$ cat src/rtl/packet_requester.sv
// Packet buffer that requests arbitration for its head word; cut-through by default,
// store-and-forward when PACKET_REQUESTER_STORE_FWD_EN is defined.
module packet_requester #(
    parameter int DATA_W = 8,
    parameter int DEPTH  = 16
) (
    input  logic                       clk,
    input  logic                       rst,
    input  logic [DATA_W-1:0]          in_data,
    input  logic                       in_valid,
    input  logic                       in_last,
    output logic                       in_ready,
    output logic                       req,
    output logic                       req_is_last,
    input  logic                       grant,
    output logic [DATA_W-1:0]          out_data,
    output logic [$clog2(DEPTH):0]     level,
    output logic [$clog2(DEPTH):0]     pkt_cnt
);

    localparam int AW = $clog2(DEPTH);
    localparam int CW = AW + 1;
    localparam logic [AW-1:0] PTR_ONE  = AW'(1);
    localparam logic [CW-1:0] CNT_ONE  = CW'(1);
    localparam logic [CW-1:0] FULL_LVL = CW'(DEPTH);

    // Each entry holds {last, data}
    logic [DATA_W:0]   r_mem [DEPTH];
    logic [AW-1:0]     r_wr_ptr;
    logic [AW-1:0]     r_rd_ptr;
    logic [CW-1:0]     r_level;
    logic [CW-1:0]     r_pkt_cnt;

    logic              w_full;
    logic              w_push;
    logic              w_pop;
    logic              w_req;
    logic [DATA_W:0]   w_head;
    logic              w_head_last;
    logic              w_pkt_inc;
    logic              w_pkt_dec;

    assign w_full      = (r_level == FULL_LVL);
    assign w_head      = r_mem[r_rd_ptr];
    assign w_head_last = w_head[DATA_W];

`ifdef PACKET_REQUESTER_STORE_FWD_EN
    // The full term lets a packet larger than the buffer drain instead of deadlocking
    assign w_req = (r_pkt_cnt != '0) | w_full;
`else
    assign w_req = (r_level != '0);
`endif

    assign w_push    = in_valid & ~w_full;
    assign w_pop     = w_req & grant;
    assign w_pkt_inc = w_push & in_last;
    assign w_pkt_dec = w_pop & w_head_last;

    assign in_ready    = ~w_full;
    assign req         = w_req;
    assign req_is_last = w_req & w_head_last;
    assign out_data    = w_head[DATA_W-1:0];
    assign level       = r_level;
    assign pkt_cnt     = r_pkt_cnt;

    always_ff @(posedge clk) begin
        if (w_push) begin
            r_mem[r_wr_ptr] <= {in_last, in_data};
        end
    end

    always_ff @(posedge clk or posedge rst) begin
        if (rst) begin
            r_wr_ptr  <= '0;
            r_rd_ptr  <= '0;
            r_level   <= '0;
            r_pkt_cnt <= '0;
        end else begin
            if (w_push) begin
                r_wr_ptr <= r_wr_ptr + PTR_ONE;
            end
            if (w_pop) begin
                r_rd_ptr <= r_rd_ptr + PTR_ONE;
            end
            case ({w_push, w_pop})
                2'b10:   r_level <= r_level + CNT_ONE;
                2'b01:   r_level <= r_level - CNT_ONE;
                default: r_level <= r_level;
            endcase
            case ({w_pkt_inc, w_pkt_dec})
                2'b10:   r_pkt_cnt <= r_pkt_cnt + CNT_ONE;
                2'b01:   r_pkt_cnt <= r_pkt_cnt - CNT_ONE;
                default: r_pkt_cnt <= r_pkt_cnt;
            endcase
        end
    end

endmodule

$ cat config.mk
export PLATFORM = asap7
export DESIGN_NAME = packet_requester
export DESIGN_NICKNAME = d
export VERILOG_FILES = /design/src/rtl/packet_requester.sv
export SDC_FILE = /design/constraint.sdc
export NUM_CORES = 1
export LEC_CHECK = 0
export ABC_AREA = 1
export BUFFER_PORTS_ARGS = -buffer_cell BUFx2_ASAP7_75t_R
export CAP_MARGIN = 20
export CELL_PAD_IN_SITES_DETAIL_PLACEMENT = 1
export CELL_PAD_IN_SITES_GLOBAL_PLACEMENT = 1
export CORE_UTILIZATION = 50
export CORNER = TC
export DETAILED_ROUTE_END_ITERATION = 8
export GPL_ROUTABILITY_DRIVEN = 0
export PLACE_DENSITY = 0.85
export SETUP_SLACK_MARGIN = 20.0
export SYNTH_ARGS = -nofsm -noshare
export SYNTH_HDL_FRONTEND = slang
export SYNTH_SLANG_ARGS = --single-unit
export TNS_END_PERCENT = 20
$ cat constraint.sdc
# times in ps, capacitances in fF
create_clock -name clk -period 590 [get_ports clk]
set_input_delay 88.5 -clock clk [delete_from_list [all_inputs] [get_ports clk]]
set_output_delay 88.5 -clock clk [all_outputs]
set_load 5 [all_outputs]
==> metrics.cfg, run 1 <==
[place]
dp_cells=959
place_hpwl_um=1470
io_buffers=33

[clock_tree]
cts_max_path_buffers=2
postCtsSetupBuffers=0
h-tree-depth=4
postCtsHoldBufs=0
cts_buffers=17
post_cts_resized=0
cts_tree=built
cts_root_buf=BUFx4
clk_latency_ps=84
clock_sinks=162
path_clk_slew_ps=18

[final_layout]
nets=885
final_cell_mix=DFFHQNx1, AO21x1, NAND2x1
final_common_cell=DFFHQNx1
area_growth_pct=7.12
post-route-util_pct=54.6
drive_gt1_share_pct=27.6
finalNonFillerCells=991
antenna_cells=0

[setup_path]
cp-end-kind=output pin
r2r_slack_ps=79
critPathMaxFanout=65
critPathKind=reg2out
crit_arrival_ps=465
r2r_cells=15
cp-start-kind=flop
reg2reg_to=pkt_cnt[3]
r2r_start=r_rd_ptr[0]
critical_path_required_ps=501
critPathMaxStageDelay_ps=78
cp_cell_sequence=BUFx6f, NOR2x1, INVx1, OA211x2, NOR2x1, OAI21x1, OAI21x1, BUFx2
cp_slowest_cell=INVx1

[global_route]
grt_max_degree=66
gr-total-overflow=0
grt_pass1_vias=7014
grt_pass1_wl_um=3830
grt_usage_pct=10.2

[routing]
wl_um=2470
num_vias=7648
ant_nets=0
first_pass_iters=4
drc_errors=0
viasPerCell=7.72
wl_per_cell_um=2.49
drt_iter0_drc=136

[yosys]
synth-adder-area-share_pct=0.716
yosysSeqAreaShare_pct=42.8
synth_comb_area_leader=compound AO/OA/AOI/OAI gates
synth_cell_types=33
synthArstFlopShare_pct=11.1
synth_top_area_cell=DFFHQNx1
ys_top_cells_by_area=DFFHQNx1, AO21x1, OA21x2
synth_compound_area_share_pct=26.8
synth_simple_gate_area_share_pct=21.1
ys_warn_count=1
syn_inst=847
synthXorXnorAreaFrac_pct=1.97
syn_area_per_cell_um2=0.135
synth_top_area_share_pct=36.8
ys.flop_type=DFFHQNx1
ys_ff_latch=162
synthesis.area_um2=114

[sta]
maxSlewViolCount=0
worstMarginPinSlew_ps=199
max-slew-margin-rel_pct=37.7
hold_viol_final=0
finalSetupViolCount=0
holdWs_ps=41.5
clock.fmax_mhz=1810
finClkSkew_ps=5.33
rsz0062_at_grt=false
period_share_pct=93.8
setup_tns_ps=0
period_needed_ps=553

[floorplanning]
die_h_um=17.1
start_util_pct=51.0
num_rows=55
die_area_um2=292
die_w_um=17.1
ioPinCount=34
coreArea_um2=224

[hold_path]
hold_path_class=in2async

[job]
drv_cap=0

[power]
p_leak_nw=93.5
peakVddDrop_uv=4390
p_per_area_mw_per_mm2=16900

[status]
status=completed

synthesized netlist by cell type, types with 14 or more instances:
library cell	count
AO21x1	132
AOI21x1	14
BUFx2	44
DFFASRHQNx1	18
DFFHQNx1	144
INVx1	41
NAND2x1	105
NOR2x1	95
OA211x2	21
OA21x2	101
OAI21x1	19
OR3x1	24
XOR2x2	14
worst max-delay path, delay by kind of cell, from the launching register on:
kind | cells | cell delay [ps]
AOI/OAI and AO/OA | 3 | 88
buffers and inverters | 3 | 166
and+or+nand+nor | 2 | 49
DFF | 1 | 68
stage by stage:
| stage | total power [mW] | worst slack (ps) | cell area, um^2 |
|---|---|---|---|
| floorplan | 1.61 | 103 | 115 |
| global placement | 1.71 | 101 | 116 |
| detailed placement | 1.73 | 89.9 | 116 |
| CTS | 2.07 | 35.3 | 122 |
| global route | 2.13 | 22.1 | 122 |
| finish | 2.06 | 36.8 | 122 |
power by group:
| part | total [mW] | internal (mW) | switching, mW |
|---|---|---|---|
| Combinational | 0.981 | 0.478 | 0.503 |
| Clock | 0.339 | 0.208 | 0.131 |
| Sequential | 0.745 | 0.621 | 0.124 |
flip-flops by register name, summed over array words and instances, names as in the netlist:
| register | cells |
|---|---|
| r_wr_ptr | 4 |
| r_rd_ptr | 4 |
| level | 5 |
| r_mem | 144 |
| pkt_cnt | 5 |
layout make-up:
| cell class | count | area, um^2 |
|---|---|---|
| well taps | 110 | 3.21 |
| tie cells | 18 | 0.787 |
| inverters | 44 | 2.00 |
| clock inverters | 6 | 0.569 |
| flip-flops and latches | 162 | 48.8 |
| repair buffers | 42 | 3.25 |
| multi-input cells | 583 | 57.8 |
| fillers | 1508 | 102 |
| clock buffers | 26 | 5.70 |
logic make-up after synthesis:
group,after synthesis
AO/OA/AOI/OAI,306
XOR/XNOR,14
adder cells (fa/ha/maj),4
buffers and inverters,101
flip-flops,162
other,1
AND/OR/NAND/NOR,259
per-layer routing:
layer  wire (um)  track usage, %  part of all wire (%)  up-vias
M7             3               0                  0.12        -
M6             0               0                     0        2
M5            43            2.19                   1.7        2
M4           207            2.11                   8.4       45
M3          1210            20.6                    49      382
M2          1000            24.9                    41     4355
M1             -               -                     -     2862
how the worst max path moves through the flow:
stage                start          end
2_1_floorplan     level[2]   pkt_cnt[3]
3_3_place_gp   r_rd_ptr[0]   pkt_cnt[3]
3_5_place_dp   r_rd_ptr[0]   pkt_cnt[3]
4_1_cts        r_rd_ptr[0]  out_data[5]
5_1_grt        r_rd_ptr[0]  out_data[2]
6_report       r_rd_ptr[0]  out_data[2]
(Power assumes the default switching activity.)
==> inputs of run 2 (changes only) <==
--- a/config.mk
+++ b/config.mk
@@ -10,11 +10,11 @@
 export CAP_MARGIN = 20
 export CELL_PAD_IN_SITES_DETAIL_PLACEMENT = 1
 export CELL_PAD_IN_SITES_GLOBAL_PLACEMENT = 1
-export CORE_UTILIZATION = 50
+export CORE_UTILIZATION = 45
 export CORNER = TC
 export DETAILED_ROUTE_END_ITERATION = 8
 export GPL_ROUTABILITY_DRIVEN = 0
-export PLACE_DENSITY = 0.85
+export PLACE_DENSITY = 0.81
 export SETUP_SLACK_MARGIN = 20.0
 export SYNTH_ARGS = -nofsm -noshare
 export SYNTH_HDL_FRONTEND = slang
==> constraint.sdc (replaced) <==
# times in ps, capacitances in fF
create_clock -name clk -period 460 [get_ports clk]
set_input_delay 69 -clock clk [delete_from_list [all_inputs] [get_ports clk]]
set_output_delay 69 -clock clk [all_outputs]
set_load 5 [all_outputs]
==> run 2 against run 1 <==
Net effect: register-to-register slack worse by 55 ps; final cell count rose by 3.9%; highest routed layer is now M5; first-iteration DRC count down 5.9%; global-route usage decreased by 0.70 points; combinational power up 41%; sequential power up 29%; largest power group unchanged; via count down 0.29%; critical path type unchanged; clock power up 27%; non-clock buffer count rose by 33; worst hold slack worse by 23 ps.
==> metrics.cfg, run 2 (synthesized netlist as in run 1, its figures left out) <==
[setup_path]
critical_path_required_ps=391
crit_arrival_ps=373
cp_cell_sequence=BUFx3, BUFx12, NAND2x2, BUFx6f, OA21x2, OA21x2, AO221x1, NAND2x1, BUFx3
cp_slowest_cell=DFFASRHQNx1
cp-start-kind=flop
critPathKind=reg2out
r2r_start=r_rd_ptr[1]
critPathMaxStageDelay_ps=63
cp-end-kind=output pin
critPathMaxFanout=17
setup.worst_path.start=r_rd_ptr[0]

[sta]
setup_tns_ps=0
clock.fmax_mhz=2260
period_share_pct=96.2
max-slew-margin-rel_pct=35.9
finClkSkew_ps=6.00
fin_ws_ps=17.6
rsz0062_at_grt=true
period_needed_ps=442
maxSlewViolCount=0
worstMarginPinSlew_ps=205
hold_viol_final=0
finalSetupViolCount=0

[clock_tree]
postCtsHoldBufs=0
cts_max_path_buffers=2
cts_tree=built
path_clk_slew_ps=17
h-tree-depth=4
clk_latency_ps=85
cts_buffers=17
cts_root_buf=BUFx4
clock_sinks=162

[power]
seqPwrFrac_pct=34.7
peakVddDrop_uv=6180
p_sw_mw=0.996
p_leak_nw=101
p_per_area_mw_per_mm2=21700
pwr-share-clk_pct=15.6
p_int_mw=1.77
p_sw_share_pct=36.0
pwr-share-comb_pct=49.7
power_mw=2.77

[place]
io_buffers=33
place_ws_ps=12.1
dp_cells=975
place_hpwl_um=1470

[global_route]
grt_pass1_vias=6971
gr-total-overflow=0
grt_pass1_wl_um=3820
grt_max_degree=33
grt_usage_pct=9.53

[final_layout]
nets=918
final_common_cell=DFFHQNx1
area_growth_pct=11.6
registers.top_by_ff_count=r_mem
drive_gt1_share_pct=30.7
finalNonFillerCells=1030
antenna_cells=0
final_cell_mix=DFFHQNx1, AO21x1, NAND2x1
largest_reg_flops=144
nFillCells=1601

[routing]
viasPerCell=7.40
drc_errors=0
first_pass_iters=4
wl_um=2540
num_vias=7626
drt_iter0_drc=128
ant_nets=0
wl_m3_um=1310
wl_m2_um=1000
wl_per_cell_um=2.46
wl_m4_um=182

[floorplanning]
coreArea_um2=249
ioPinCount=34
die_area_um2=321
die_w_um=17.9
num_rows=58
die_h_um=17.9
start_util_pct=45.9

[hold_path]
hold_path_class=in2async

[status]
status=completed

[job]
drv_cap=0

[run 2: metal layers]
metal | up-vias | GRT usage, % | share of wire, %
M2 | 4344 | 22.0 | 39
M4 | 36 | 2.00 | 7.2
M1 | 2928 | - | -
M7 | - | 0 | 0
M5 | 0 | 1.86 | 1.6
M6 | 0 | 0 | 0
M3 | 318 | 20.3 | 52
[run 2: metrics by stage]
| step | area, um^2 | util (%) | hold WS (ps) |
|---|---|---|---|
| 6_report | 127 | 51.2 | 18.3 |
| 5_1_grt | 127 | 51.2 | 20.2 |
| 4_1_cts | 126 | 50.6 | 20.4 |
| 3_5_place_dp | 117 | 47.1 | 58.0 |
| 3_3_place_gp | 117 | 47.1 | 57.0 |
| 2_1_floorplan | 115 | - | 54.8 |
[run 2: worst paths after layout]
kind | end | slack (ps) | cells after the start
worst min register to register | pkt_cnt[1] | 57 | 1
worst max register to register | pkt_cnt[3] | 24 | 15
worst max-delay path | out_data[1] | 18 | 9
min in group clk | r_mem[4][5] | 29 | 2
worst min-delay path | level[0] | 18 | 2
max in group asynchronous | r_wr_ptr[1] | 405 | 2
[run 2: power by group through the flow]
stage          registers (mW)  clock network [mW]  logic (mW)
6_report                0.959               0.432        1.38
5_1_grt                 0.972               0.447        1.43
3_5_place_dp            0.973                   0        1.26
3_3_place_gp            0.973                   0        1.25
2_1_floorplan           0.947                   0        1.12
4_1_cts                 0.961               0.435        1.34
[run 2: final cells by class]
cell class	count	area (um^2)	share of cell area (%)
inverter	44	2.13	1.67
timing repair buffer	75	7.77	6.10
clock buffer	26	5.66	4.44
clock inverter	6	0.773	0.607
tie	18	0.787	0.618
sequential	162	48.8	38.3
multi-input combinational	583	58.0	45.6
tap	116	3.38	2.66
[run 2: timing repair]
item,4_1_cts,5_1_grt
setup endpoints to repair,10,12
gates resized for setup,34,8
pin swaps,2,4
setup buffers,8,9
cloned,5,1
[run 2: critical path: cells and delay by family (launching register included)]
| family | cells | cell delay [ps] |
|---|---|---|
| flops | 1 | 63 |
| buf+inv | 4 | 104 |
| compound gates | 3 | 78 |
| simple gates | 2 | 34 |
==> inputs of run 3 (changes only) <==
--- a/config.mk
+++ b/config.mk
@@ -10,11 +10,11 @@
 export CAP_MARGIN = 20
 export CELL_PAD_IN_SITES_DETAIL_PLACEMENT = 1
 export CELL_PAD_IN_SITES_GLOBAL_PLACEMENT = 1
-export CORE_UTILIZATION = 45
+export CORE_UTILIZATION = 50
 export CORNER = TC
 export DETAILED_ROUTE_END_ITERATION = 8
 export GPL_ROUTABILITY_DRIVEN = 0
-export PLACE_DENSITY = 0.81
+export PLACE_DENSITY = 0.85
 export SETUP_SLACK_MARGIN = 20.0
 export SYNTH_ARGS = -nofsm -noshare
 export SYNTH_HDL_FRONTEND = slang
==> constraint.sdc (replaced) <==
# times in ps, capacitances in fF
create_clock -name clk -period 410 [get_ports clk]
set_input_delay 61.5 -clock clk [delete_from_list [all_inputs] [get_ports clk]]
set_output_delay 61.5 -clock clk [all_outputs]
set_load 5 [all_outputs]
==> run 3 against run 2 <==
Net effect: the run now ends with negative setup slack unresolved; critical path depth increased by 1; sequential power increased by 13%; setup slack got worse by 37 ps; clock-buffer cell count unchanged; final cell count increased by 1.4%; combinational power increased by 18%; register-to-register slack got worse by 40 ps.
==> metrics.cfg, run 3 (synthesized netlist as in run 1, its figures left out) <==
[status]
status=finished with violations
violations=negative setup slack

[sta]
setup_tns_ps=-166
fin_ws_ps=-19.0
period_share_pct=105
rsz0062_at_grt=true
worstMarginPinSlew_ps=181
period_needed_ps=429
finClkSkew_ps=5.63
holdWs_ps=10.2
max-slew-margin-rel_pct=43.5
finalSetupViolCount=11
hold_viol_final=0
clock.fmax_mhz=2330
maxSlewViolCount=0

[setup_path]
crit_family=compound AO/OA/AOI/OAI gates
critPathBufInv=4
critPathMaxFanout=9
cp_cell_sequence=BUFx10, BUFx6f, BUFx12f, AO21x1, AO21x1, OA211x2, NOR2x1, OAI21x1, OAI21x1, BUFx3
cp_slowest_cell=DFFASRHQNx1
critPathKind=reg2out
cp-end-kind=output pin
critical_path_required_ps=349
cp-start-kind=flop
critPathMaxStageDelay_ps=66
crit_arrival_ps=368

[place]
io_buffers=33
postPlaceCellArea_um2=118
place_hpwl_um=1550
place_ws_ps=-2.40

[routing]
wl_um=2540
viasPerCell=7.51
wl_per_cell_um=2.43
first_pass_iters=3
drt_iter0_drc=111
drc_errors=0
ant_nets=0
num_vias=7837

[floorplanning]
coreArea_um2=224
die_area_um2=292
ioPinCount=34
die_h_um=17.1
die_w_um=17.1
num_rows=55
start_util_pct=51.0

[clock_tree]
postCtsHoldBufs=0
path_clk_slew_ps=18
cts_tree=built
cts_buffers=17
clk_latency_ps=84
clock_sinks=162
h-tree-depth=4
cts_root_buf=BUFx4
cts_max_path_buffers=2

[final_layout]
antenna_cells=0
nets=938
drive_gt1_share_pct=33.0
final-seq-area_um2=48.8
final_common_cell=DFFHQNx1
area_growth_pct=13.6
largest_reg_flops=144
registers.top_by_ff_count=r_mem
multi_input_area_um2=58.4
nFillCells=1535
final_area_um2=129
final_cell_mix=DFFHQNx1, AO21x1, NAND2x1

[global_route]
grt_max_degree=19
grt_pass1_wl_um=3920
grt_usage_pct=10.4
gr-total-overflow=0
grt_pass1_vias=7452

[power]
p_per_area_mw_per_mm2=24600
p_leak_nw=104
peakVddDrop_uv=6630
power_mw=3.18

[job]
drv_cap=0

[hold_path]
hold_path_class=in2async

## run 3: cell types whose count changed in the layout (fill, tap and decap cells not counted), moves of 4 or more
| cell | delta |
|---|---|
| BUFx2 | -4 |
| NOR2x2 | +7 |
| NOR2x1 | -7 |
| BUFx3 | +17 |
| BUFx4f | +4 |
## run 3: layout make-up
type / count / area share (%)
repair buffers: 95 / 7.78
well taps: 110 / 2.48
flip-flops and latches: 162 / 37.7
inverters: 44 / 1.64
clock inverters: 6 / 0.462
multi-input cells: 583 / 45.1
clock buffers: 26 / 4.22
tie cells: 18 / 0.608
## run 3: worst reg2reg max path, delay by kind of cell, from the launching register on
family / cells / stage delay [ps]
DFF: 1 / 64
AOI/OAI and AO/OA: 5 / 84
adders and majority gates: 2 / 62
buffers and inverters: 6 / 126
and+or+nand+nor: 4 / 73
## run 3: metrics by stage
| step | std cells | util (%) |
|---|---|---|
| after global routing | 1044 | 57.9 |
| after floorplan | 864 | - |
| after CTS | 1029 | 57.1 |
| after detailed placement | 977 | 52.6 |
| final | 1044 | 57.9 |
| after global placement | 977 | 52.6 |
## run 3: repair_timing
item | in CTS | in global routing
resized for setup | 59 | 8
endpoints found under the setup margin | 12 | 14
endpoints found under the hold margin | 0 | 0
pin swaps | 10 | 18
gates cloned | 5 | 0
setup buffers | 15 | 15
## run 3: final timing paths
kind	endpoint	cells past startpoint	startpoint	slack [ps]
max	out_data[2]	10	r_rd_ptr[0]	-19
max in group asynchronous	pkt_cnt[1]	2	rst	363
min	level[0]	2	rst	10
min reg2reg	pkt_cnt[1]	1	pkt_cnt[1]	58
min in group clk	r_mem[8][3]	2	in_data[3]	24
max reg2reg	pkt_cnt[3]	17	r_rd_ptr[0]	-16
## run 3: routing by layer
metal  share of wire (%)  vias up  wire (um)  track usage (%)
M3                    53      335       1340             22.2
M2                    39     4492        988             24.0
M5                   1.5        0         38             2.33
M7                     0        -          0                0
M1                     -     2968          -                -
M6                     0        0          0                0
M4                   6.7       42        169             1.86
## run 3: where the power goes
group / switching, mW / internal (mW) / leakage, nW / total (mW)
sequential: 0.183 / 0.894 / 36.0 / 1.08
combinational: 0.779 / 0.851 / 58.9 / 1.63
clock: 0.190 / 0.285 / 8.94 / 0.475
